Note: the PDK is modified. The flow below ran on ASAP7 with modified .lib files, in which the cells' delays, pin capacitances and power were randomly rescaled. The results are therefore not those of the original ASAP7. The other PDK files (.lef, .gds, wire RC) are unchanged.

### config.mk
export PLATFORM = asap7
export DESIGN_NAME = image_slideshow_ctrl
export DESIGN_NICKNAME = d
export VERILOG_FILES = /design/src/rtl/image_slideshow_ctrl.sv
export SDC_FILE = /design/constraint.sdc
export NUM_CORES = 1
export LEC_CHECK = 0
export BUFFER_PORTS_ARGS = -buffer_cell BUFx4_ASAP7_75t_R
export CAP_MARGIN = 10
export CORE_MARGIN = 1
export CORE_UTILIZATION = 30
export CORNER = TC
export DETAILED_ROUTE_END_ITERATION = 7
export SLEW_MARGIN = 20
export SYNTH_ARGS = -nofsm -noshare
export SYNTH_HDL_FRONTEND = slang
export SYNTH_SLANG_ARGS = --single-unit
export TC_NLDM_LIB_FILES = /design/modified/asap7sc7p5t_AO_RVT_TT_nldm_211120.lib /design/modified/asap7sc7p5t_INVBUF_RVT_TT_nldm_220122.lib /design/modified/asap7sc7p5t_OA_RVT_TT_nldm_211120.lib /design/modified/asap7sc7p5t_SIMPLE_RVT_TT_nldm_211120.lib /design/modified/asap7sc7p5t_SEQ_RVT_TT_nldm_220123.lib
### constraint.sdc
# times in ps, capacitances in fF
create_clock -name clk -period 520 [get_ports clk]
set_input_delay 104 -clock clk [delete_from_list [all_inputs] [get_ports clk]]
set_output_delay 104 -clock clk [all_outputs]
set_load 2 [all_outputs]
### src/rtl/image_slideshow_ctrl.sv
// Image slideshow sequencer: steps through NUM_IMAGES images on user pulses or a dwell
// timer, requesting a load for each new image and waiting for the loader's acknowledge.
module image_slideshow_ctrl #(
  parameter int NUM_IMAGES   = 4,
  parameter int IDX_W        = 2,
  parameter int DWELL_CYCLES = 100_000_000,
  parameter int CNT_W        = 27
) (
  input  logic             clk,
  input  logic             reset,
  input  logic             next_pulse,
  input  logic             prev_pulse,
  input  logic             auto_en,
  input  logic             load_done,
  output logic [IDX_W-1:0] image_index,
  output logic             load_req,
  output logic             showing
);

  typedef enum logic [1:0] {
    INIT = 2'd0,
    LOAD = 2'd1,
    SHOW = 2'd2
  } state_t;

  typedef enum logic [1:0] {
    PEND_NONE = 2'd0,
    PEND_FWD  = 2'd1,
    PEND_BACK = 2'd2
  } pend_t;

  state_t           state_r;
  pend_t            pend_r;
  logic [CNT_W-1:0] cnt_r;
  logic             step_s;
  logic             step_fwd_s;
  logic             expiry_s;

  function automatic logic [IDX_W-1:0] idx_fwd(input logic [IDX_W-1:0] idx);
    if (idx == IDX_W'(NUM_IMAGES - 1)) begin
      return {IDX_W{1'b0}};
    end else begin
      return idx + IDX_W'(1);
    end
  endfunction

  function automatic logic [IDX_W-1:0] idx_back(input logic [IDX_W-1:0] idx);
    if (idx == {IDX_W{1'b0}}) begin
      return IDX_W'(NUM_IMAGES - 1);
    end else begin
      return idx - IDX_W'(1);
    end
  endfunction

  // Step source selection for SHOW: pending > next > prev > dwell expiry
  always_comb begin
    step_s     = 1'b0;
    step_fwd_s = 1'b0;
    expiry_s   = auto_en && (cnt_r == CNT_W'(DWELL_CYCLES - 1));
    case (pend_r)
      PEND_FWD: begin
        step_s     = 1'b1;
        step_fwd_s = 1'b1;
      end
      PEND_BACK: begin
        step_s     = 1'b1;
        step_fwd_s = 1'b0;
      end
      default: begin
        if (next_pulse) begin
          step_s     = 1'b1;
          step_fwd_s = 1'b1;
        end else if (prev_pulse) begin
          step_s     = 1'b1;
          step_fwd_s = 1'b0;
        end else if (expiry_s) begin
          step_s     = 1'b1;
          step_fwd_s = 1'b1;
        end else begin
          step_s     = 1'b0;
          step_fwd_s = 1'b0;
        end
      end
    endcase
  end

  // Sequencer FSM with registered outputs, dwell counter and one-deep pending step
  always_ff @(posedge clk or negedge reset) begin
    if (!reset) begin
      state_r     <= INIT;
      pend_r      <= PEND_NONE;
      cnt_r       <= {CNT_W{1'b0}};
      image_index <= {IDX_W{1'b0}};
      load_req    <= 1'b0;
      showing     <= 1'b0;
    end else begin
      case (state_r)
        INIT: begin
          state_r  <= LOAD;
          load_req <= 1'b1;
          showing  <= 1'b0;
          cnt_r    <= {CNT_W{1'b0}};
        end
        LOAD: begin
          // Pulses during a load are remembered; the latest wins, next beats prev
          if (next_pulse) begin
            pend_r <= PEND_FWD;
          end else if (prev_pulse) begin
            pend_r <= PEND_BACK;
          end else begin
            pend_r <= pend_r;
          end
          if (load_done) begin
            state_r  <= SHOW;
            load_req <= 1'b0;
            showing  <= 1'b1;
            cnt_r    <= {CNT_W{1'b0}};
          end else begin
            state_r  <= LOAD;
          end
        end
        SHOW: begin
          if (step_s) begin
            image_index <= step_fwd_s ? idx_fwd(image_index) : idx_back(image_index);
            state_r     <= LOAD;
            load_req    <= 1'b1;
            showing     <= 1'b0;
            pend_r      <= PEND_NONE;
            cnt_r       <= {CNT_W{1'b0}};
          end else if (auto_en) begin
            cnt_r <= cnt_r + CNT_W'(1);
          end else begin
            cnt_r <= {CNT_W{1'b0}};
          end
        end
        default: begin
          state_r  <= INIT;
          pend_r   <= PEND_NONE;
          cnt_r    <= {CNT_W{1'b0}};
          load_req <= 1'b0;
          showing  <= 1'b0;
        end
      endcase
    end
  end

endmodule

### asap7_excerpts/config.mk
# From asap7/config.mk (excerpt)
# A value set with ?= is a default, which the design's own settings replace.
export DONT_USE_CELLS          = *x1p*_ASAP7* *xp*_ASAP7*
export DONT_USE_CELLS          += SDF* ICG*
export PLACE_DENSITY ?= 0.60
export MIN_ROUTING_LAYER       ?= M2
export MIN_CLK_ROUTING_LAYER   ?= M4
export MAX_ROUTING_LAYER       ?= M7
### asap7_excerpts/tech.lef
# From asap7/lef/asap7_tech_1x_201209.lef (excerpt)
LAYER M2
  TYPE ROUTING ;
  DIRECTION HORIZONTAL ;
  WIDTH 0.018 ;
  PITCH 0.045 0.036 ;
END M2
LAYER M3
  TYPE ROUTING ;
  DIRECTION VERTICAL ;
  PITCH 0.036 ;
  WIDTH 0.018 ;
END M3
LAYER M4
  TYPE ROUTING ;
  DIRECTION HORIZONTAL ;
  PITCH 0.048 ;
  WIDTH 0.024 ;
END M4
LAYER M5
  TYPE ROUTING ;
  DIRECTION VERTICAL ;
  PITCH 0.048 ;
  WIDTH 0.024 ;
END M5
LAYER M6
  TYPE ROUTING ;
  DIRECTION HORIZONTAL ;
  PITCH 0.064 ;
  WIDTH 0.032 ;
END M6
LAYER M7
  TYPE ROUTING ;
  DIRECTION VERTICAL ;
  PITCH 0.064 ;
  WIDTH 0.032 ;
  TYPE ROUTING ;
  DIRECTION VERTICAL ;
END M7
# From asap7/lef/asap7sc7p5t_28_R_1x_220121a.lef (excerpt)
SITE asap7sc7p5t
  CLASS CORE ;
  SIZE 0.054 BY 0.270 ;
END asap7sc7p5t
### asap7_excerpts/setRC.tcl
# From asap7/setRC.tcl (excerpt)
# kohm/um and fF/um, for estimates until the routed wires are extracted.
set_layer_rc -layer M2 -resistance 4.62311E-02 -capacitance 1.84542E-01
set_layer_rc -layer M3 -resistance 3.63251E-02 -capacitance 1.53955E-01
set_layer_rc -layer M4 -resistance 2.03083E-02 -capacitance 1.89434E-01
set_layer_rc -layer M5 -resistance 1.93005E-02 -capacitance 1.71593E-01
set_layer_rc -layer M6 -resistance 1.18619E-02 -capacitance 1.76146E-01
set_layer_rc -layer M7 -resistance 1.25311E-02 -capacitance 1.47030E-01
set_wire_rc -signal -resistance 3.23151E-02 -capacitance 1.73323E-01
set_wire_rc -clock -resistance 5.13971E-02 -capacitance 1.44549E-01
### asap7_excerpts/modified/cells.lib
/* Modified .lib (not the original ASAP7 values) */
/* An excerpt, not the whole library; the values are the modified ones that the flow read. Cells:
   for some kinds of gate, the type with the most instances after synthesis of the first run. It
   also covers part of the worst setup path after layout of the first run. Delay tables are given
   for some arcs of that path, cut to the rows and columns near its slews and loads. The other
   tables are samples, cut to their first index points. Units and nominal conditions, the same in
   each file, are given once. Everything else is left out. */
/* /design/modified/asap7sc7p5t_AO_RVT_TT_nldm_211120.lib (modified) */
library (asap7sc7p5t_AO_RVT_TT_nldm_211120) {
  delay_model : table_lookup;
  capacitive_load_unit (1,ff);
  leakage_power_unit : "1pW";
  time_unit : "1ps";
  voltage_unit : "1V";
  input_threshold_pct_fall : 50;
  input_threshold_pct_rise : 50;
  nom_voltage : 0.7;
  output_threshold_pct_fall : 50;
  output_threshold_pct_rise : 50;
  slew_lower_threshold_pct_fall : 10;
  slew_lower_threshold_pct_rise : 10;
  slew_upper_threshold_pct_fall : 90;
  slew_upper_threshold_pct_rise : 90;
  lu_table_template (delay_template_7x7_x1) {
    variable_1 : input_net_transition;
    variable_2 : total_output_net_capacitance;
  }
  cell (AO21x1_ASAP7_75t_R) {
    area : 0.08748;
    leakage_power () {
      value : 197.773;
    }
    pin (Y) {
      direction : output;
      function : "(A1 * A2) + (B)";
    }
    pin (A1) {
      direction : input;
      capacitance : 0.650549;
    }
    pin (A2) {
      direction : input;
      capacitance : 0.666923;
    }
    pin (B) {
      direction : input;
      capacitance : 0.667762;
    }
  }
  cell (AO21x2_ASAP7_75t_R) {
    area : 0.10206;
    pin (Y) {
      direction : output;
      function : "(A1 * A2) + (B)";
      timing () {
        related_pin : "A2";
        timing_sense : positive_unate;
        timing_type : combinational;
        cell_rise (delay_template_7x7_x1) {
          index_1 ("20, 40");
          index_2 ("11.52, 23.04, 46.08");
          values ( \
            "56.9658, 84.973, 140.661", \
            "63.5385, 91.5415, 147.411" \
          );
        }
      }
    }
    pin (A1) {
      direction : input;
      capacitance : 0.650917;
    }
    pin (A2) {
      direction : input;
      capacitance : 0.669006;
    }
    pin (B) {
      direction : input;
      capacitance : 0.669762;
    }
  }
}
/* /design/modified/asap7sc7p5t_INVBUF_RVT_TT_nldm_220122.lib (modified) */
library (asap7sc7p5t_INVBUF_RVT_TT_nldm_211120) {
  lu_table_template (delay_template_7x7_x1) {
    variable_1 : input_net_transition;
    variable_2 : total_output_net_capacitance;
  }
  cell (BUFx3_ASAP7_75t_R) {
    area : 0.08748;
    leakage_power () {
      value : 370.391;
    }
    pin (Y) {
      direction : output;
      function : "A";
      timing () {
        related_pin : "A";
        timing_sense : positive_unate;
        timing_type : combinational;
        cell_rise (delay_template_7x7_x1) {
          index_1 ("5, 10, 20");
          index_2 ("1.44, 2.88, 5.76");
          values ( \
            "14.5691, 16.8558, 20.8661", \
            "16.2526, 18.5279, 22.5357", \
            "19.3793, 21.6321, 25.6129" \
          );
        }
      }
    }
    pin (A) {
      direction : input;
      capacitance : 0.730324;
    }
  }
  cell (INVx1_ASAP7_75t_R) {
    area : 0.04374;
    leakage_power () {
      value : 92.0858;
    }
    pin (Y) {
      direction : output;
      function : "!A";
      timing () {
        related_pin : "A";
        timing_sense : negative_unate;
        timing_type : combinational;
        cell_rise (delay_template_7x7_x1) {
          index_1 ("5, 10");
          index_2 ("0.72, 1.44");
          values ( \
            "5.66386, 8.06982", \
            "7.13348, 9.52504" \
          );
        }
      }
    }
    pin (A) {
      direction : input;
      capacitance : 0.483544;
    }
  }
}
/* /design/modified/asap7sc7p5t_OA_RVT_TT_nldm_211120.lib (modified) */
library (asap7sc7p5t_OA_RVT_TT_nldm_211120) {
  lu_table_template (delay_template_7x7_x1) {
    variable_1 : input_net_transition;
    variable_2 : total_output_net_capacitance;
  }
  cell (OA21x2_ASAP7_75t_R) {
    area : 0.10206;
    leakage_power () {
      value : 163.596;
    }
    pin (Y) {
      direction : output;
      function : "(A1 * B) + (A2 * B)";
      timing () {
        related_pin : "A1";
        timing_sense : positive_unate;
        timing_type : combinational;
        cell_rise (delay_template_7x7_x1) {
          index_1 ("5, 10, 20");
          index_2 ("1.44, 2.88");
          values ( \
            "16.8279, 19.7702", \
            "18.0413, 20.9815", \
            "20.6822, 23.5778" \
          );
        }
      }
    }
    pin (A1) {
      direction : input;
      capacitance : 0.465935;
    }
    pin (A2) {
      direction : input;
      capacitance : 0.491308;
    }
    pin (B) {
      direction : input;
      capacitance : 0.481029;
    }
  }
}
/* /design/modified/asap7sc7p5t_SIMPLE_RVT_TT_nldm_211120.lib (modified) */
library (asap7sc7p5t_SIMPLE_RVT_TT_nldm_211120) {
  lu_table_template (delay_template_7x7_x1) {
    variable_1 : input_net_transition;
    variable_2 : total_output_net_capacitance;
  }
  power_lut_template (power_template_7x7_x1) {
    variable_1 : input_transition_time;
    variable_2 : total_output_net_capacitance;
  }
  cell (AND3x1_ASAP7_75t_R) {
    area : 0.08748;
    leakage_power () {
      value : 152.148;
    }
    pin (Y) {
      direction : output;
      function : "(A * B * C)";
    }
    pin (A) {
      direction : input;
      capacitance : 0.55437;
    }
    pin (B) {
      direction : input;
      capacitance : 0.519834;
    }
    pin (C) {
      direction : input;
      capacitance : 0.519153;
    }
  }
  cell (AND4x2_ASAP7_75t_R) {
    area : 0.11664;
    pin (Y) {
      direction : output;
      function : "(A * B * C * D)";
      timing () {
        related_pin : "D";
        timing_sense : positive_unate;
        timing_type : combinational;
        cell_rise (delay_template_7x7_x1) {
          index_1 ("5, 10, 20");
          index_2 ("1.44, 2.88, 5.76");
          values ( \
            "37.2845, 42.2011, 50.1719", \
            "38.2692, 43.1876, 51.1603", \
            "39.9119, 44.841, 52.8176" \
          );
        }
      }
    }
    pin (A) {
      direction : input;
      capacitance : 0.558456;
    }
    pin (B) {
      direction : input;
      capacitance : 0.518086;
    }
    pin (C) {
      direction : input;
      capacitance : 0.515762;
    }
    pin (D) {
      direction : input;
      capacitance : 0.531867;
    }
  }
  cell (MAJx2_ASAP7_75t_R) {
    area : 0.13122;
    leakage_power () {
      value : 216.305;
    }
    pin (Y) {
      direction : output;
      function : "(A * B) + (A * C) + (B * C)";
      timing () {
        related_pin : "A";
        timing_sense : positive_unate;
        timing_type : combinational;
        cell_rise (delay_template_7x7_x1) {
          index_1 ("5, 10");
          index_2 ("1.44, 2.88, 5.76");
          values ( \
            "18.5355, 21.8246, 27.4092", \
            "19.7973, 23.0798, 28.6641" \
          );
        }
      }
    }
    pin (A) {
      direction : input;
      capacitance : 0.53188;
    }
    pin (B) {
      direction : input;
      capacitance : 1.00366;
    }
    pin (C) {
      direction : input;
      capacitance : 0.853519;
    }
  }
  cell (NAND2x1_ASAP7_75t_R) {
    area : 0.08748;
    leakage_power () {
      value : 75.7255;
    }
    pin (Y) {
      direction : output;
      function : "(!A) + (!B)";
      timing () {
        related_pin : "A";
        timing_sense : negative_unate;
        timing_type : combinational;
        cell_rise (delay_template_7x7_x1) {
          index_1 ("40, 80");
          index_2 ("0.72, 1.44, 2.88");
          values ( \
            "23.038, 27.3459, 34.7168", \
            "31.5265, 37.6353, 47.4683" \
          );
        }
      }
      internal_power () {
        related_pin : "B";
        rise_power (power_template_7x7_x1) {
          index_1 ("5, 10, 20");
          index_2 ("0.72, 1.44");
          values ( \
            "0.137665, 0.143142", \
            "0.13225, 0.13654", \
            "0.126892, 0.130156" \
          );
        }
      }
    }
    pin (A) {
      direction : input;
      capacitance : 1.03969;
    }
    pin (B) {
      direction : input;
      capacitance : 1.03985;
    }
  }
  cell (NOR3x1_ASAP7_75t_R) {
    area : 0.16038;
    leakage_power () {
      value : 160.203;
    }
    pin (Y) {
      direction : output;
      function : "(!A * !B * !C)";
      timing () {
        related_pin : "A";
        timing_sense : negative_unate;
        timing_type : combinational;
        cell_rise (delay_template_7x7_x1) {
          index_1 ("5, 10");
          index_2 ("0.72, 1.44");
          values ( \
            "9.80478, 13.0017", \
            "11.2458, 14.5313" \
          );
        }
      }
    }
    pin (A) {
      direction : input;
      capacitance : 1.1711;
    }
    pin (B) {
      direction : input;
      capacitance : 1.13761;
    }
    pin (C) {
      direction : input;
      capacitance : 1.09933;
    }
  }
  cell (OR3x1_ASAP7_75t_R) {
    area : 0.08748;
    leakage_power () {
      value : 93.8472;
    }
    pin (Y) {
      direction : output;
      function : "(A) + (B) + (C)";
      timing () {
        related_pin : "B";
        timing_sense : positive_unate;
        timing_type : combinational;
        cell_rise (delay_template_7x7_x1) {
          index_1 ("10, 20");
          index_2 ("0.72, 1.44, 2.88");
          values ( \
            "12.6068, 15.0924, 19.8229", \
            "15.0631, 17.5659, 22.3083" \
          );
        }
      }
      internal_power () {
        related_pin : "C";
        rise_power (power_template_7x7_x1) {
          index_1 ("5, 10, 20");
          index_2 ("0.72, 1.44, 2.88");
          values ( \
            "0.120748, 0.1258, 0.130159", \
            "0.116296, 0.121254, 0.126404", \
            "0.111662, 0.115539, 0.119776" \
          );
        }
      }
    }
    pin (A) {
      direction : input;
      capacitance : 0.526443;
    }
    pin (B) {
      direction : input;
      capacitance : 0.492225;
    }
    pin (C) {
      direction : input;
      capacitance : 0.49248;
    }
  }
  cell (TIEHIx1_ASAP7_75t_R) {
    area : 0.04374;
    leakage_power () {
      value : 1.18372;
    }
    pin (H) {
      direction : output;
      function : "1";
    }
  }
  cell (XNOR2x2_ASAP7_75t_R) {
    area : 0.16038;
    leakage_power () {
      value : 359.536;
    }
    pin (Y) {
      direction : output;
      function : "(A * B) + (!A * !B)";
      timing () {
        related_pin : "A";
        timing_sense : positive_unate;
        timing_type : combinational;
        when : "B";
        cell_rise (delay_template_7x7_x1) {
          index_1 ("5, 10");
          index_2 ("1.44, 2.88");
          values ( \
            "21.4503, 25.0704", \
            "22.5813, 26.2009" \
          );
        }
      }
    }
    pin (A) {
      direction : input;
      capacitance : 1.08937;
    }
    pin (B) {
      direction : input;
      capacitance : 1.05319;
    }
  }
}
/* /design/modified/asap7sc7p5t_SEQ_RVT_TT_nldm_220123.lib (modified) */
library (asap7sc7p5t_SEQ_RVT_TT_nldm_220123) {
  lu_table_template (delay_template_7x7) {
    variable_1 : input_net_transition;
    variable_2 : total_output_net_capacitance;
  }
  power_lut_template (passive_power_template_7x1) {
    variable_1 : input_transition_time;
  }
  cell (DFFASRHQNx1_ASAP7_75t_R) {
    area : 0.37908;
    leakage_power () {
      value : 354.923;
    }
    pin (QN) {
      direction : output;
      function : "IQN";
      timing () {
        related_pin : "CLK";
        timing_sense : non_unate;
        timing_type : rising_edge;
        cell_fall (delay_template_7x7) {
          index_1 ("20, 40");
          index_2 ("1.44, 2.88, 5.76");
          values ( \
            "76.4924, 87.4905, 103.743", \
            "83.3471, 94.3484, 110.605" \
          );
        }
      }
    }
    pin (CLK) {
      direction : input;
      capacitance : 0.430496;
      internal_power () {
        when : "(!D * !RESETN * !SETN * !QN)";
        rise_power (passive_power_template_7x1) {
          index_1 ("5, 10");
          values ( \
            "0.267014, 0.264108" \
          );
        }
      }
    }
    pin (D) {
      direction : input;
      capacitance : 0.522361;
    }
    pin (RESETN) {
      direction : input;
      capacitance : 0.688005;
    }
    pin (SETN) {
      direction : input;
      capacitance : 1.00389;
    }
    ff (IQN,IQNN) {
      clear : "!SETN";
      clocked_on : "CLK";
      next_state : "!D";
      preset : "!RESETN";
    }
  }
}
(results with the modified .lib)
Word-level counts from Yosys, hierarchy flattened --
Index checks and enable logic that the tools add are counted.
Word-level totals: memories 0, bits in writable memories 0, ROM bits 0, register bits after elaboration 35, logic and storage cells 53, bits in latches 0
Cells by class: reductions and logical operators 7, div/mod/pow operators 0, $add $sub $neg 3, equal/unequal tests 9, muxes and demuxes 27, $lt $le $gt $ge 0, bitwise operators 1, $mul 0, shift-type cells 0
Operator list (count):
- $mux 27 | 3
- $pmux 27 s2 | 1
- $add 27x1->27 const B | 1
- $eq 27x27->1 const B | 1
- $mux 2 | 8
- $pmux 2 s3 | 2
- $mux 1 | 10
- $eq 2x2->1 const B | 3
- $eq 2x1->1 const B | 2
- $logic_not 2->1 | 2
- $ne 2x2->1 const B | 2
- $pmux 1 s2 | 2
- $reduce_and 2->1 | 2
- $ne 3x3->1 const B | 1
- $pmux 1 s3 | 1
- $reduce_and 3->1 | 1
- $add 2x1->2 const B | 1
- $reduce_or 2->1 | 1
- $sub 2x1->2 const B | 1
- $logic_and 1x1->1 | 1
- $not 1->1 | 1

Depth between registers and ports, before layout --
Gate-level depths: netlist of the first run.
depth after elaboration 8, gate-level depth with buffers 7, mapped depth without buffers 6

Least setup slack after synthesis of the first run --
No wires, ideal clock.
kind flip-flop to flip-flop, start point register cnt_r[8], end point register cnt_r[17], required time 495.8 ps, period minus slack after synthesis 322.0 ps, library setup time 24.2 ps, cell stages (with the launch flop) 8, data arrival time 297.7 ps, slack 198.0 ps, buffers on the path 1, cell sequence DFFASRHQNx1 NAND2x1 OR5x1 OR3x1 AND4x2 AO21x2 BUFx3 AND3x2
On the way: cells in the longest elaborated chain, start to end 8, elaborated cells on any way between the ends 10, those cells by class 1 x add/sub; 1 x eq/ne; 7 x mux; 1 x reduce/logical
Ends and longest elaborated chain:
- start: declaration | RTL line 34 | logic [CNT_W-1:0] cnt_r;
- start signal: assignment | RTL line 92 | cnt_r <= {CNT_W{1'b0}};
- start signal: assignment | RTL line 102 | cnt_r <= {CNT_W{1'b0}};
- start signal: assignment | RTL line 117 | cnt_r <= {CNT_W{1'b0}};
- parallel branches: the longest is 6 deep, another holds $add 27x1->27
- $mux 27 * | RTL line 123 | if (step_s) begin
- $pmux 27 s2 * | RTL line 97 | case (state_r)
Mark *: on every way between the ends. A chain may end at the register's enable or synchronous reset.

Worst setup path after layout of the first run --
start point register cnt_r[8], end point register cnt_r[23]
Same word-level chain as after synthesis.

Cells and area after synthesis of the first run, for the excerpt's cell types --
Instances and area:
- DFFASRHQNx1 | count 35, area of all instances 13.268 sq um
- NAND2x1 | count 23, area of all instances 2.012 sq um
- INVx1 | count 16, area of all instances 0.700 sq um
- OR3x1 | count 15, area of all instances 1.312 sq um
- AND3x1 | count 14, area of all instances 1.225 sq um
- AO21x1 | count 9, area of all instances 0.787 sq um
- XNOR2x2 | count 5, area of all instances 0.802 sq um
- OA21x2 | count 5, area of all instances 0.510 sq um
- BUFx3 | count 3, area of all instances 0.262 sq um
- NOR3x1 | count 2, area of all instances 0.321 sq um
- MAJx2 | count 2, area of all instances 0.262 sq um
- AND4x2 | count 1, area of all instances 0.117 sq um
- AO21x2 | count 1, area of all instances 0.102 sq um
- TIEHIx1 | count 1, area of all instances 0.044 sq um
- types not in the excerpt (14) | count 57, area of all instances 6.065 sq um
- total | count 189, area of all instances 27.789 sq um

Worst setup path after layout of the first run, arc by arc --
With extracted wires. A load is pins plus wire; the timer also models wire resistance, so a delay can differ from the table's value at that load.
Launch: kind flip-flop to flip-flop, clock arrival at the launching flip-flop 49.1 ps
Arc by arc:
- DFFASRHQNx1 | arc CLK -> QN, edge in and out rise -> fall, input wire delay 0.0 ps, input transition 30.0 ps, output load 4.90 fF, cell delay 101.9 ps
- NAND2x1 | arc A -> Y, edge in and out fall -> rise, input wire delay 0.9 ps, input transition 65.5 ps, output load 0.51 fF, cell delay 26.8 ps
- OR5x1 | arc E -> Y, edge in and out rise -> rise, input wire delay 0.0 ps, input transition 26.0 ps, output load 1.54 fF, cell delay 24.3 ps
- OR3x1 | arc B -> Y, edge in and out rise -> rise, input wire delay 0.1 ps, input transition 15.0 ps, output load 1.45 fF, cell delay 16.3 ps
- AND4x2 | arc D -> Y, edge in and out rise -> rise, input wire delay 0.1 ps, input transition 13.2 ps, output load 5.07 fF, cell delay 49.6 ps
- AO21x2 | arc A2 -> Y, edge in and out rise -> rise, input wire delay 0.3 ps, input transition 36.3 ps, output load 18.51 fF, cell delay 75.4 ps
- AND3x2 | arc A -> Y, edge in and out rise -> rise, input wire delay 8.4 ps, input transition 115.2 ps, output load 0.84 fF, cell delay 50.4 ps
End of the path: data arrival time 403.8 ps, required time 548.2 ps, slack 144.5 ps

(results with the modified .lib)
==> flow_summary.html, run 1 <==
<table>
<tr><th>Metric</th><th>Value</th></tr>
<tr><th colspan="2">Yosys</th></tr>
<tr><td>Post-synthesis instance area</td><td>27.8 sq um</td></tr>
<tr><td>Register bit count reported by yosys</td><td>35</td></tr>
<tr><td>Xor-xnor portion of the synthesized cell area</td><td>0.0462</td></tr>
<tr><td>Sequential-to-total area share from yosys stat</td><td>0.477</td></tr>
<tr><td>Simple-gate area share of the yosys netlist</td><td>0.345</td></tr>
<tr><td>Main combinational cell family by area after synthesis</td><td>simple AND/OR/NAND/NOR gates</td></tr>
<tr><td>Mean Syn Cell Area</td><td>0.147 sq um</td></tr>
<tr><td>Count of yosys warnings during synthesis</td><td>1</td></tr>
<tr><td>Area fraction in compound gates after synthesis</td><td>0.0803</td></tr>
<tr><td>Adder and majority cell fraction of the synthesized area</td><td>0.00944</td></tr>
<tr><td>Number of cells produced by synthesis</td><td>189</td></tr>
<tr><td>Count of cell types in the netlist</td><td>28</td></tr>
<tr><th colspan="2">Critical path</th></tr>
<tr><td>Data required, critical path</td><td>548 ps</td></tr>
<tr><td>CP Data Arrival Time</td><td>between 400 and 500 ps</td></tr>
<tr><td>R2R depth</td><td>6</td></tr>
<tr><td>Worst flop-to-flop path startpoint</td><td>cnt_r[8]$_DFFE_PN0P_</td></tr>
<tr><td>Type of element launching the critical path</td><td>flip-flop</td></tr>
<tr><td>Terminus of the critical flop-to-flop path</td><td>cnt_r[23]$_DFFE_PN0P_</td></tr>
<tr><td>Setup CP Type</td><td>flip-flop to flip-flop</td></tr>
<tr><td>Kind of end point of the critical path</td><td>flip-flop</td></tr>
<tr><td>Max FO, Critical Path</td><td>27</td></tr>
<tr><td>R2R Setup Slk</td><td>~140 ps</td></tr>
<tr><th colspan="2">CTS</th></tr>
<tr><td>Count of buffers added by post-CTS timing repair for setup</td><td>0</td></tr>
<tr><td>Buffer type at the clock tree root</td><td>BUFx2</td></tr>
<tr><td>Maximum buffer depth of the clock tree</td><td>2</td></tr>
<tr><td>Num CTS Buffers</td><td>5</td></tr>
<tr><td>Number of clock sinks</td><td>35</td></tr>
<tr><td>Clock transition time at the flip-flop clock pins of the worst setup and hold paths</td><td>30 ps</td></tr>
<tr><td>Clock insertion delay at the later pin of the skew report</td><td>roughly 50 ps</td></tr>
<tr><td>CTS tree</td><td>done</td></tr>
<tr><td>Deepest level of the CTS H-tree</td><td>2</td></tr>
<tr><td>Number of gates resized after CTS</td><td>0</td></tr>
<tr><td>Hold Buf Count CTS</td><td>0</td></tr>
<tr><th colspan="2">Finish</th></tr>
<tr><td>Fill cells</td><td>470</td></tr>
<tr><td>Share of post-route cells with drive strength above 1</td><td>0.252</td></tr>
<tr><td>Final net count</td><td>240</td></tr>
<tr><td>Commonest cells after routing, fill and taps aside</td><td>DFFASRHQNx1 (35), TIEHIx1 (35), NAND2x1 (23), INVx1 (16), OR3x1 (15)</td></tr>
<tr><td>Diode count</td><td>0</td></tr>
<tr><td>Final instance area</td><td>32.3 sq um</td></tr>
<tr><td>Area delta synth-&gt;final</td><td>16.3%</td></tr>
<tr><th colspan="2">Worst hold path</th></tr>
<tr><td>Hold Path Class</td><td>primary input to async pin</td></tr>
<tr><th colspan="2">Timing</th></tr>
<tr><td>Portion of the clock cycle consumed by the worst path in the final layout</td><td>0.722</td></tr>
<tr><td>Worst Hold Margin</td><td>slightly above 50 ps</td></tr>
<tr><td>Slew Limit Headroom</td><td>0.640</td></tr>
<tr><td>Worst clock skew on the final layout</td><td>5.04 ps</td></tr>
<tr><td>RSZ-0062 raised after global routing</td><td>false</td></tr>
<tr><td>Max Transition Viols Final</td><td>0</td></tr>
<tr><td>Fmax</td><td>2660 MHz</td></tr>
<tr><td>Slew at the pin with the worst max-slew slack</td><td>115 ps</td></tr>
<tr><td>Final number of setup-violating endpoints</td><td>0</td></tr>
<tr><td>Fin. Hold Viols</td><td>0</td></tr>
<tr><td>Worst Slack Setup Final</td><td>approximately 140 ps</td></tr>
<tr><td>Setup TNS</td><td>0 ps</td></tr>
<tr><td>Time the worst path needs with I/O delays and setup</td><td>376 ps</td></tr>
<tr><th colspan="2">Placement</th></tr>
<tr><td>Number of buffers added on ports</td><td>9</td></tr>
<tr><td>Pre-CTS setup slack</td><td>133 ps</td></tr>
<tr><td>Final HPWL from detailed placement</td><td>335 um</td></tr>
<tr><td>Placed cell area</td><td>31.8 sq um</td></tr>
<tr><td>Routability congestion estimate from global placement</td><td>0.511</td></tr>
<tr><th colspan="2">Floorplanning</th></tr>
<tr><td>Die ar.</td><td>135 sq um</td></tr>
<tr><td>Die Y-Extent</td><td>11.6 um</td></tr>
<tr><td>Row count</td><td>35</td></tr>
<tr><td>Initial core utilization</td><td>0.308</td></tr>
<tr><td># IOs</td><td>10</td></tr>
<tr><td>Area of the core</td><td>between 90 and 100 sq um</td></tr>
<tr><td>Floorplan die width</td><td>approximately 12 um</td></tr>
<tr><th colspan="2">Power</th></tr>
<tr><td>Total power after layout</td><td>0.000185 W</td></tr>
<tr><td>Maximum resistive drop on vdd</td><td>1.92 mV</td></tr>
<tr><td>Leakage power total</td><td>25.8 nW</td></tr>
<tr><td>Power Density</td><td>5730 nW/um^2</td></tr>
<tr><th colspan="2">Drt</th></tr>
<tr><td>Post-detailed-route count of antenna-violating nets</td><td>0</td></tr>
<tr><td>Starting DRC count in detailed routing</td><td>69</td></tr>
<tr><td>Router iterations before antenna repair</td><td>4</td></tr>
<tr><td>Aggregate routed wire length</td><td>roughly 470 um</td></tr>
<tr><td>WL per Instance</td><td>1.54 um</td></tr>
<tr><td>Average via count per standard cell</td><td>6.11</td></tr>
<tr><td>DRC</td><td>0</td></tr>
<tr><td>Total via count after detailed routing</td><td>1857</td></tr>
<tr><th colspan="2">Run status</th></tr>
<tr><td>Result of the run</td><td>completed</td></tr>
<tr><th colspan="2">Global routing</th></tr>
<tr><td>First-pass GRT wire length</td><td>about 790 um</td></tr>
<tr><td>Maximum number of pins on one net before global-route repair</td><td>36</td></tr>
<tr><td>GRT Overall Usage</td><td>0.0449</td></tr>
<tr><td>Via count of the first global-routing pass</td><td>1755</td></tr>
<tr><td>Total congestion overflow after global routing</td><td>0</td></tr>
<tr><th colspan="2">Flow run</th></tr>
<tr><td>Max-capacitance violation count</td><td>0</td></tr>
</table>
-- worst max-delay path: stages, from the launching register on --
cell	delay [ps]
DFFASRHQNx1	102
NAND2x1	27
OR5x1	24
OR3x1	16
AND4x2	50
AO21x2	75
AND3x2	50
-- cell usage after synthesis --
library cell   n  area [sq um]
BUFx3          3         0.262
AND4x2         1         0.117
INVx1         16         0.700
XNOR2x2        5         0.802
AND5x1         3         0.350
AND4x1         1         0.102
OAI21x1        3         0.350
OR3x1         15          1.31
NOR2x1         1        0.0875
NOR3x1         2         0.321
OR5x1          6         0.700
OA211x2        1         0.117
BUFx2          2         0.146
AND3x1        14          1.22
AO21x2         1         0.102
DFFASRHQNx1   35          13.3
OR2x2          8         0.700
MAJx2          2         0.262
XOR2x2         3         0.481
OA21x2         5         0.510
AND3x2        10          1.02
AO21x1         9         0.787
NAND2x1       23          2.01
OR4x1         11          1.12
AO22x1         1         0.131
AND2x2         6         0.525
TIEHIx1        1        0.0437
AO31x2         1         0.233
-- power breakdown --
part | total (W) | switching [W] | internal [W]
clock | 0.0000360 | 0.0000251 | 0.0000109
combinational | 0.0000727 | 0.0000344 | 0.0000383
sequential | 0.0000764 | 0.00000985 | 0.0000666
-- logic make-up (layout without fill, tap and decap cells) --
kind of cell               count (synthesis)  count (layout)
xor gates and xnor gates                   8               8
adders and majority gates                  2               2
DFF                                       35              35
buffers and inverters                     21              32
other                                      1              35
and+or+nand+nor                          101             101
AOI/OAI and AO/OA                         21              21
-- registers in the layout (all words and copies together) (netlist names) --
register	cells
showing	1
cnt_r	27
load_req	1
state_r	2
pend_r	2
image_index	2
-- layer usage --
metal  global-route usage  vias up  routed length, um
M4                 0.0154       10                 29
M1                      -      718                  -
M7                      0        -                  0
M2                  0.102     1056                190
M6                      0        0                  0
M5                 0.0129        0                 10
M3                 0.0894       73                239
-- cell type report --
class,instances,area [sq um],area share
Timing Repair Buffer,9,0.919,0.0284
Clock buffer,5,0.365,0.0113
Clock inverter,2,0.131,0.00406
Tie cell,35,1.53,0.0474
Inverter,16,0.700,0.0217
Tap cell,70,2.04,0.0631
Sequential cell,35,13.3,0.410
Multi-Input combinational cell,132,13.4,0.414
-- through the flow --
| stage | utilization | cells |
|---|---|---|
| finish | 0.358 | 304 |
| global placement | 0.352 | 297 |
| detailed placement | 0.352 | 297 |
| CTS | 0.358 | 304 |
| global route | 0.358 | 304 |
| floorplan | - | 223 |
-- worst max path at each step --
stage	from	end	slack, ps	cells after the start
after floorplan	cnt_r[8]$_DFFE_PN0P_	cnt_r[17]$_DFFE_PN0P_	198	7
after global placement	auto_en	cnt_r[15]$_DFFE_PN0P_	136	7
after detailed placement	auto_en	cnt_r[16]$_DFFE_PN0P_	133	7
after CTS	cnt_r[8]$_DFFE_PN0P_	cnt_r[15]$_DFFE_PN0P_	147	6
after global routing	cnt_r[8]$_DFFE_PN0P_	cnt_r[23]$_DFFE_PN0P_	134	6
final	cnt_r[8]$_DFFE_PN0P_	cnt_r[23]$_DFFE_PN0P_	144	6
(Power assumes the default switching activity.)
==> run 2, diff against run 1 <==
ABC_AREA = 1   (was unset)
clock period = 327 ps   (was 520 ps; I/O delays follow)
(results with the modified .lib)
==> flow_summary.html, run 2 <==
<table>
<tr><th>Metric</th><th>Value</th></tr>
<tr><th colspan="2">Drt</th></tr>
<tr><td>Average via count per standard cell</td><td>5.68 (was 6.11)</td></tr>
<tr><td>Router iterations before antenna repair</td><td>3 (was 4)</td></tr>
<tr><td>WL M2</td><td>272 um (was 190 um)</td></tr>
<tr><td>Total via count after detailed routing</td><td>2271 (was 1857)</td></tr>
<tr><td>Starting DRC count in detailed routing</td><td>50 (was 69)</td></tr>
<tr><td>Aggregate routed wire length</td><td>628 um (was 469 um)</td></tr>
<tr><td>M3 WL</td><td>315 um (was 239 um)</td></tr>
<tr><td>M4 Routed Length</td><td>32 um (was 29 um)</td></tr>
<tr><td>WL per Instance</td><td>1.57 um (was 1.54 um)</td></tr>
<tr><td>DRC</td><td>0 (unchanged)</td></tr>
<tr><td>Post-detailed-route count of antenna-violating nets</td><td>0 (unchanged)</td></tr>
<tr><th colspan="2">Finish</th></tr>
<tr><td>Largest register FFs</td><td>27 (unchanged)</td></tr>
<tr><td>Leading cell type in the layout, fill and taps excluded</td><td>INVx1</td></tr>
<tr><td>Final net count</td><td>327 (was 240)</td></tr>
<tr><td>Register with the most flip-flops</td><td>cnt_r (unchanged)</td></tr>
<tr><td>Final std cells w/o fill</td><td>400 (was 304)</td></tr>
<tr><td>Share of post-route cells with drive strength above 1</td><td>0.261 (was 0.252)</td></tr>
<tr><td>Area delta synth-&gt;final</td><td>19.5% (was 16.3%)</td></tr>
<tr><td>Commonest cells after routing, fill and taps aside</td><td>INVx1 (38), DFFASRHQNx1 (35), TIEHIx1 (35), NOR2x1 (33), NAND2x1 (25) (was DFFASRHQNx1 (35), TIEHIx1 (35), NAND2x1 (23), INVx1 (16), OR3x1 (15))</td></tr>
<tr><td>Diode count</td><td>0 (unchanged)</td></tr>
<tr><th colspan="2">Global routing</th></tr>
<tr><td>Total congestion overflow after global routing</td><td>0 (unchanged)</td></tr>
<tr><td>First-pass GRT wire length</td><td>1050 um (was 791 um)</td></tr>
<tr><td>Maximum number of pins on one net before global-route repair</td><td>36 (unchanged)</td></tr>
<tr><td>Via count of the first global-routing pass</td><td>2204 (was 1755)</td></tr>
<tr><td>GRT Overall Usage</td><td>0.0498 (was 0.0449)</td></tr>
<tr><th colspan="2">Yosys</th></tr>
<tr><td>Main combinational cell family by area after synthesis</td><td>simple AND/OR/NAND/NOR gates (unchanged)</td></tr>
<tr><td>Top cell type by total area after synthesis</td><td>DFFASRHQNx1 (unchanged)</td></tr>
<tr><td>Register bit count reported by yosys</td><td>35 (unchanged)</td></tr>
<tr><td>Dominant register cell in the synthesized netlist</td><td>DFFASRHQNx1 (unchanged)</td></tr>
<tr><td>Xor-xnor portion of the synthesized cell area</td><td>0.0959 (was 0.0462)</td></tr>
<tr><td>Proportion of netlist area held by the largest area contributor</td><td>0.378 (was 0.477)</td></tr>
<tr><td>Adder and majority cell fraction of the synthesized area</td><td>0 (was 0.00944)</td></tr>
<tr><td>Count of cell types in the netlist</td><td>27 (was 28)</td></tr>
<tr><td>Mean Syn Cell Area</td><td>0.139 sq um (was 0.147 sq um)</td></tr>
<tr><td>Simple-gate area share of the yosys netlist</td><td>0.339 (was 0.345)</td></tr>
<tr><td>Number of cells produced by synthesis</td><td>253 (was 189)</td></tr>
<tr><td>Count of yosys warnings during synthesis</td><td>1 (unchanged)</td></tr>
<tr><td>Area fraction in compound gates after synthesis</td><td>0.130 (was 0.0803)</td></tr>
<tr><td>Sequential-to-total area share from yosys stat</td><td>0.378 (was 0.477)</td></tr>
<tr><td>Most frequent cells after synthesis</td><td>INVx1 (36), DFFASRHQNx1 (35), NOR2x1 (33), NAND2x1 (25), OR3x1 (24) (was DFFASRHQNx1 (35), NAND2x1 (23), INVx1 (16), OR3x1 (15), AND3x1 (14))</td></tr>
<tr><td>Share of synthesized registers carrying an async set or reset</td><td>1.00 (unchanged)</td></tr>
<tr><td>Ranking of synthesized cells by area</td><td>DFFASRHQNx1 (38%), NOR2x1 (8.2%), OAI21x1 (7.3%) (was DFFASRHQNx1 (48%), NAND2x1 (7.2%), OR3x1 (4.7%))</td></tr>
<tr><td>Cell with the most instances after synthesis</td><td>INVx1 (was DFFASRHQNx1)</td></tr>
<tr><td>Post-synthesis instance area</td><td>35.1 sq um (was 27.8 sq um)</td></tr>
<tr><th colspan="2">Timing</th></tr>
<tr><td>Worst clock skew on the final layout</td><td>3.47 ps (was 5.04 ps)</td></tr>
<tr><td>Time the worst path needs with I/O delays and setup</td><td>309 ps (was 376 ps)</td></tr>
<tr><td>RSZ-0062 raised after global routing</td><td>false (unchanged)</td></tr>
<tr><td>Fin. Hold Viols</td><td>0 (unchanged)</td></tr>
<tr><td>Slew at the pin with the worst max-slew slack</td><td>86.9 ps (was 115 ps)</td></tr>
<tr><td>Setup TNS</td><td>0 ps (unchanged)</td></tr>
<tr><td>Slew Limit Headroom</td><td>0.728 (was 0.640)</td></tr>
<tr><td>Final number of setup-violating endpoints</td><td>0 (unchanged)</td></tr>
<tr><td>Portion of the clock cycle consumed by the worst path in the final layout</td><td>0.944 (was 0.722)</td></tr>
<tr><td>Max Transition Viols Final</td><td>0 (unchanged)</td></tr>
<tr><td>Fmax</td><td>3240 MHz (was 2660 MHz)</td></tr>
<tr><th colspan="2">CTS</th></tr>
<tr><td>CTS tree</td><td>done (unchanged)</td></tr>
<tr><td>Count of buffers added by post-CTS timing repair for setup</td><td>0 (unchanged)</td></tr>
<tr><td>Clock transition time at the flip-flop clock pins of the worst setup and hold paths</td><td>20 ps (was 30 ps)</td></tr>
<tr><td>Num CTS Buffers</td><td>5 (unchanged)</td></tr>
<tr><td>Deepest level of the CTS H-tree</td><td>2 (unchanged)</td></tr>
<tr><td>Clock insertion delay at the later pin of the skew report</td><td>53 ps (was 50 ps)</td></tr>
<tr><td>Buffer type at the clock tree root</td><td>BUFx4 (was BUFx2)</td></tr>
<tr><td>Number of gates resized after CTS</td><td>0 (unchanged)</td></tr>
<tr><td>Number of clock sinks</td><td>35 (unchanged)</td></tr>
<tr><td>Hold Buf Count CTS</td><td>0 (unchanged)</td></tr>
<tr><td>Maximum buffer depth of the clock tree</td><td>2 (unchanged)</td></tr>
<tr><th colspan="2">Critical path</th></tr>
<tr><td>Kind of end point of the critical path</td><td>flip-flop (unchanged)</td></tr>
<tr><td>Data required, critical path</td><td>358 ps (was 548 ps)</td></tr>
<tr><td>Setup CP Type</td><td>flip-flop to flip-flop (unchanged)</td></tr>
<tr><td>CP Data Arrival Time</td><td>340 ps (was 404 ps)</td></tr>
<tr><td>Type of element launching the critical path</td><td>flip-flop (unchanged)</td></tr>
<tr><td>R2R Setup Slk</td><td>18 ps (was 144 ps)</td></tr>
<tr><td>R2R depth</td><td>9 (was 6)</td></tr>
<tr><td>Max FO, Critical Path</td><td>17 (was 27)</td></tr>
<tr><th colspan="2">Floorplanning</th></tr>
<tr><td>Floorplan die width</td><td>12.8 um (was 11.6 um)</td></tr>
<tr><td>Area of the core</td><td>113 sq um (was 90.3 sq um)</td></tr>
<tr><td># IOs</td><td>10 (unchanged)</td></tr>
<tr><td>Die Y-Extent</td><td>12.8 um (was 11.6 um)</td></tr>
<tr><td>Initial core utilization</td><td>0.310 (was 0.308)</td></tr>
<tr><td>Row count</td><td>39 (was 35)</td></tr>
<tr><td>Die ar.</td><td>164 sq um (was 135 sq um)</td></tr>
<tr><th colspan="2">Power</th></tr>
<tr><td>Switch share</td><td>0.411 (was 0.374)</td></tr>
<tr><td>Total power after layout</td><td>0.000311 W (was 0.000185 W)</td></tr>
<tr><td>Net Sw Power</td><td>0.000128 W (was 0.0000693 W)</td></tr>
<tr><td>Maximum resistive drop on vdd</td><td>6.01 mV (was 1.92 mV)</td></tr>
<tr><td>Leakage power total</td><td>41.0 nW (was 25.8 nW)</td></tr>
<tr><td>Combinational Power Share</td><td>0.419 (was 0.393)</td></tr>
<tr><td>Clock network fraction of design power</td><td>0.225 (was 0.195)</td></tr>
<tr><td>Sequential power share</td><td>0.356 (was 0.413)</td></tr>
<tr><td>Power Density</td><td>7410 nW/um^2 (was 5730 nW/um^2)</td></tr>
<tr><td>Internal power consumption</td><td>0.000183 W (was 0.000116 W)</td></tr>
<tr><th colspan="2">Placement</th></tr>
<tr><td>Final HPWL from detailed placement</td><td>491 um (was 335 um)</td></tr>
<tr><td>Routability congestion estimate from global placement</td><td>0.553 (was 0.511)</td></tr>
<tr><td>Number of placed instances, taps included</td><td>392 (was 297)</td></tr>
<tr><td>Number of buffers added on ports</td><td>9 (unchanged)</td></tr>
<tr><th colspan="2">Flow run</th></tr>
<tr><td>Max-capacitance violation count</td><td>0 (unchanged)</td></tr>
<tr><th colspan="2">Worst hold path</th></tr>
<tr><td>Hold Path Class</td><td>primary input to async pin (unchanged)</td></tr>
<tr><th colspan="2">Run status</th></tr>
<tr><td>Result of the run</td><td>completed (unchanged)</td></tr>
</table>
-- run 2: kinds of logic after synthesis --
logic type	count (synthesis)
and+or+nand+nor	120
buffers and inverters	39
AOI/OAI and AO/OA	37
DFF	35
xor gates and xnor gates	21
other	1
-- run 2: through the flow --
| step | cell area, sq um | setup slack, ps | hold slack [ps] | utilization |
|---|---|---|---|---|
| floorplan | 36.6 | 10.3 | 39.8 | - |
| global placement | 41.3 | 22.5 | 62.5 | 0.365 |
| detailed placement | 41.3 | 17.5 | 61.8 | 0.365 |
| CTS | 42.0 | 18.6 | 16.5 | 0.371 |
| global route | 42.0 | 0.719 | 16.8 | 0.371 |
| finish | 42.0 | 18.2 | 15.5 | 0.371 |
-- run 2: metal layers --
metal  track usage  vias up  part of all wire
M1               -      912                 -
M2           0.121     1279              0.43
M3          0.0988       70              0.50
M4          0.0131       10             0.051
M5         0.00953        0             0.013
M6               0        0                 0
M7               0        -                 0
-- run 2: layout make-up --
cell class | count | area [sq um]
tap | 78 | 2.27
fill | 576 | 71.2
inverter | 36 | 1.57
clock buffer | 5 | 0.510
timing repair buffer | 30 | 2.81
multi-input combinational | 178 | 19.8
sequential | 35 | 13.3
clock inverter | 3 | 0.160
tie | 35 | 1.53
-- run 2: final timing paths --
kind,startpoint,to
max in group asynchronous,reset,cnt_r[2]$_DFFE_PN0P_
min in group clk,next_pulse,pend_r[1]$_DFFE_PN0P_
max reg2reg,cnt_r[2]$_DFFE_PN0P_,cnt_r[14]$_DFFE_PN0P_
min reg2reg,pend_r[0]$_DFFE_PN0P_,pend_r[0]$_DFFE_PN0P_
min,reset,cnt_r[20]$_DFFE_PN0P_
max,cnt_r[2]$_DFFE_PN0P_,cnt_r[14]$_DFFE_PN0P_
-- run 2: power groups by stage --
stage,Sequential (W),Clock [W],Combinational (W)
6_report,0.000111,0.0000699,0.000130
5_1_grt,0.000112,0.0000764,0.000139
4_1_cts,0.000111,0.0000728,0.000132
3_5_place_dp,0.000114,0,0.000132
3_3_place_gp,0.000114,0,0.000131
2_1_floorplan,0.000113,0,0.000101
-- run 2: worst max-delay path, cell delays in order, from the launching register on --
cell	delay, ps
DFFASRHQNx1	90
NOR2x2	26
NAND2x2	28
NOR2x2	20
NAND2x2	20
OAI21x1	17
OAI21x1	17
OAI21x1	12
BUFx6f	30
NOR2x1	18
==> run 3, diff against run 2 <==
CELL_PAD_IN_SITES_DETAIL_PLACEMENT = 1   (was unset)
CELL_PAD_IN_SITES_GLOBAL_PLACEMENT = 2   (was unset)
CTS_BUF_LIST = BUFx4_ASAP7_75t_R BUFx8_ASAP7_75t_R   (was unset)
PLACE_DENSITY_LB_ADDON = 0.1   (was unset)
clock period = 249 ps   (was 327 ps; I/O delays follow)
(results with the modified .lib)
==> flow_summary.html, run 3 (synthesized netlist as in run 2, its figures left out) <==
<table>
<tr><th>Metric</th><th>Value</th></tr>
<tr><th colspan="2">Finish</th></tr>
<tr><td>Diode count</td><td>0 (unchanged)</td></tr>
<tr><td>Register with the most flip-flops</td><td>cnt_r (unchanged)</td></tr>
<tr><td>Final net count</td><td>396 (was 327)</td></tr>
<tr><td>Leading cell type in the layout, fill and taps excluded</td><td>BUFx3 (was INVx1)</td></tr>
<tr><td>Largest register FFs</td><td>27 (unchanged)</td></tr>
<tr><td>Share of post-route cells with drive strength above 1</td><td>0.422 (was 0.261)</td></tr>
<tr><td>Commonest cells after routing, fill and taps aside</td><td>BUFx3 (85), DFFASRHQNx1 (35), TIEHIx1 (35), INVx1 (34), NOR2x1 (28) (was INVx1 (38), DFFASRHQNx1 (35), TIEHIx1 (35), NOR2x1 (33), NAND2x1 (25))</td></tr>
<tr><td>Area delta synth-&gt;final</td><td>39.0% (was 19.5%)</td></tr>
<tr><th colspan="2">Critical path</th></tr>
<tr><td>Maximum cell stage delay along the critical path</td><td>77 ps (was 90 ps)</td></tr>
<tr><td>CP Data Arrival Time</td><td>317 ps (was 340 ps)</td></tr>
<tr><td>Kind of end point of the critical path</td><td>flip-flop (unchanged)</td></tr>
<tr><td>R2R depth</td><td>10 (was 9)</td></tr>
<tr><td>Max FO, Critical Path</td><td>5 (was 17)</td></tr>
<tr><td>Setup CP Type</td><td>flip-flop to flip-flop (unchanged)</td></tr>
<tr><td>Type of element launching the critical path</td><td>flip-flop (unchanged)</td></tr>
<tr><td>Data required, critical path</td><td>283 ps (was 358 ps)</td></tr>
<tr><td>Critical Path Slowest Stage Cell</td><td>DFFASRHQNx1 (unchanged)</td></tr>
<tr><td>Critical Path, Cell by Cell</td><td>INVx1 -&gt; NOR2x1 -&gt; NAND2x1 -&gt; NOR2x1 -&gt; NAND2x2 -&gt; OAI21x1 -&gt; BUFx3 -&gt; OR3x1 -&gt; BUFx3 -&gt; OAI22x1 (was NOR2x2 -&gt; NAND2x2 -&gt; NOR2x2 -&gt; NAND2x2 -&gt; OAI21x1 -&gt; OAI21x1 -&gt; OAI21x1 -&gt; BUFx6f -&gt; NOR2x1)</td></tr>
<tr><th colspan="2">Run status</th></tr>
<tr><td>Violated checks</td><td>hold timing, setup timing</td></tr>
<tr><td>Result of the run</td><td>finished, violations left (was completed)</td></tr>
<tr><th colspan="2">Drt</th></tr>
<tr><td>Aggregate routed wire length</td><td>833 um (was 628 um)</td></tr>
<tr><td>DRC</td><td>0 (unchanged)</td></tr>
<tr><td>Starting DRC count in detailed routing</td><td>58 (was 50)</td></tr>
<tr><td>Average via count per standard cell</td><td>5.69 (was 5.68)</td></tr>
<tr><td>Router iterations before antenna repair</td><td>2 (was 3)</td></tr>
<tr><td>Post-detailed-route count of antenna-violating nets</td><td>0 (unchanged)</td></tr>
<tr><td>WL per Instance</td><td>1.78 um (was 1.57 um)</td></tr>
<tr><td>Total via count after detailed routing</td><td>2670 (was 2271)</td></tr>
<tr><th colspan="2">Power</th></tr>
<tr><td>Maximum resistive drop on vdd</td><td>6.73 mV (was 6.01 mV)</td></tr>
<tr><td>Power Density</td><td>9630 nW/um^2 (was 7410 nW/um^2)</td></tr>
<tr><td>Total power after layout</td><td>0.000470 W (was 0.000311 W)</td></tr>
<tr><td>Leakage power total</td><td>66.7 nW (was 41.0 nW)</td></tr>
<tr><th colspan="2">Placement</th></tr>
<tr><td>Routability congestion estimate from global placement</td><td>0.537 (was 0.553)</td></tr>
<tr><td>Final HPWL from detailed placement</td><td>629 um (was 491 um)</td></tr>
<tr><td>Pre-CTS setup slack</td><td>-37.6 ps (was 17.5 ps)</td></tr>
<tr><td>Number of buffers added on ports</td><td>9 (unchanged)</td></tr>
<tr><th colspan="2">CTS</th></tr>
<tr><td>Hold Buf Count CTS</td><td>0 (unchanged)</td></tr>
<tr><td>Num CTS Buffers</td><td>5 (unchanged)</td></tr>
<tr><td>CTS tree</td><td>done (unchanged)</td></tr>
<tr><td>Number of clock sinks</td><td>35 (unchanged)</td></tr>
<tr><td>Clock insertion delay at the later pin of the skew report</td><td>55 ps (was 53 ps)</td></tr>
<tr><td>Maximum buffer depth of the clock tree</td><td>2 (unchanged)</td></tr>
<tr><td>Buffer type at the clock tree root</td><td>BUFx4 (unchanged)</td></tr>
<tr><td>Clock transition time at the flip-flop clock pins of the worst setup and hold paths</td><td>21 ps (was 20 ps)</td></tr>
<tr><td>Deepest level of the CTS H-tree</td><td>2 (unchanged)</td></tr>
<tr><th colspan="2">Floorplanning</th></tr>
<tr><td>Floorplan die width</td><td>12.8 um (unchanged)</td></tr>
<tr><td>Die ar.</td><td>164 sq um (unchanged)</td></tr>
<tr><td>Die Y-Extent</td><td>12.8 um (unchanged)</td></tr>
<tr><td>Area of the core</td><td>113 sq um (unchanged)</td></tr>
<tr><td>Initial core utilization</td><td>0.310 (unchanged)</td></tr>
<tr><td>Row count</td><td>39 (unchanged)</td></tr>
<tr><td># IOs</td><td>10 (unchanged)</td></tr>
<tr><th colspan="2">Timing</th></tr>
<tr><td>Fin. Hold Viols</td><td>2 (was 0)</td></tr>
<tr><td>Max Transition Viols Final</td><td>0 (unchanged)</td></tr>
<tr><td>Worst Slack Setup Final</td><td>-34.0 ps (was 18.2 ps)</td></tr>
<tr><td>Portion of the clock cycle consumed by the worst path in the final layout</td><td>1.14 (was 0.944)</td></tr>
<tr><td>Worst clock skew on the final layout</td><td>4.28 ps (was 3.47 ps)</td></tr>
<tr><td>Time the worst path needs with I/O delays and setup</td><td>283 ps (was 309 ps)</td></tr>
<tr><td>Slew Limit Headroom</td><td>0.729 (was 0.728)</td></tr>
<tr><td>Slew at the pin with the worst max-slew slack</td><td>86.8 ps (was 86.9 ps)</td></tr>
<tr><td>Worst Hold Margin</td><td>-1.68 ps (was 15.5 ps)</td></tr>
<tr><td>RSZ-0062 raised after global routing</td><td>true (was false)</td></tr>
<tr><td>Final number of setup-violating endpoints</td><td>34 (was 0)</td></tr>
<tr><td>Setup TNS</td><td>-827 ps (was 0 ps)</td></tr>
<tr><td>Fmax</td><td>3530 MHz (was 3240 MHz)</td></tr>
<tr><th colspan="2">Global routing</th></tr>
<tr><td>Via count of the first global-routing pass</td><td>2615 (was 2204)</td></tr>
<tr><td>Maximum number of pins on one net before global-route repair</td><td>36 (unchanged)</td></tr>
<tr><td>First-pass GRT wire length</td><td>1340 um (was 1050 um)</td></tr>
<tr><td>GRT Overall Usage</td><td>0.0661 (was 0.0498)</td></tr>
<tr><td>Total congestion overflow after global routing</td><td>0 (unchanged)</td></tr>
<tr><th colspan="2">Flow run</th></tr>
<tr><td>Max-capacitance violation count</td><td>0 (unchanged)</td></tr>
<tr><th colspan="2">Worst hold path</th></tr>
<tr><td>Hold Path Class</td><td>primary input to async pin (unchanged)</td></tr>
</table>
-- run 3: per-stage QoR --
stage / instance area (sq um) / std cells / utilization
final: 48.8 / 469 / 0.432
after global routing: 48.8 / 469 / 0.432
after CTS: 48.3 / 466 / 0.426
after detailed placement: 46.3 / 447 / 0.409
after global placement: 46.3 / 447 / 0.409
after floorplan: 36.7 / 287 / -
-- run 3: worst max-delay path: cells and delay by family (launching register included) --
kind / cells / cell delay, ps
simple gates: 5 / 100
compound gates: 2 / 21
buf+inv: 3 / 64
flops: 1 / 77
-- run 3: cell type report --
class,count,area (sq um)
Clock inverter,3,0.219
Fill cell,748,64.3
Sequential cell,35,13.3
Tap cell,78,2.27
Timing Repair Buffer,99,9.14
Inverter,36,1.62
Tie cell,35,1.53
Multi-Input combinational cell,178,20.3
Clock buffer,5,0.510
-- run 3: path summary, 6_finish.rpt --
kind / slack, ps / end / start
worst min-delay path: -2 / cnt_r[12]$_DFFE_PN0P_ / reset
worst max register to register: -34 / cnt_r[9]$_DFFE_PN0P_ / cnt_r[19]$_DFFE_PN0P_
worst min register to register: 73 / load_req$_DFFE_PN0P_ / load_req$_DFFE_PN0P_
max in group asynchronous: 223 / pend_r[0]$_DFFE_PN0P_ / reset
min in group clk: 29 / pend_r[1]$_DFFE_PN0P_ / next_pulse
worst max-delay path: -34 / cnt_r[9]$_DFFE_PN0P_ / cnt_r[19]$_DFFE_PN0P_
-- run 3: where the power goes --
group          switching, W  leakage [nW]  internal [W]
registers         0.0000111          6.32      0.000132
logic              0.000121          58.9      0.000105
clock network     0.0000614          1.49     0.0000403
-- run 3: per-layer routing --
| metal | vias to the layer above | routed length [um] | GRT usage |
|---|---|---|---|
| M6 | 0 | 0 | 0 |
| M3 | 66 | 444 | 0.143 |
| M5 | 0 | 11 | 0.0130 |
| M4 | 13 | 26 | 0.0134 |
| M7 | - | 0 | 0 |
| M1 | 1050 | - | - |
| M2 | 1541 | 350 | 0.149 |
-- run 3: what timing repair did --
| action | 4_1_cts | 5_1_grt |
|---|---|---|
| endpoints found under the setup margin | 34 | 35 |
| gates resized for setup | 10 | 6 |
| pin swaps | 13 | 16 |
| cloned | 2 | 0 |
| setup buffers | 10 | 4 |
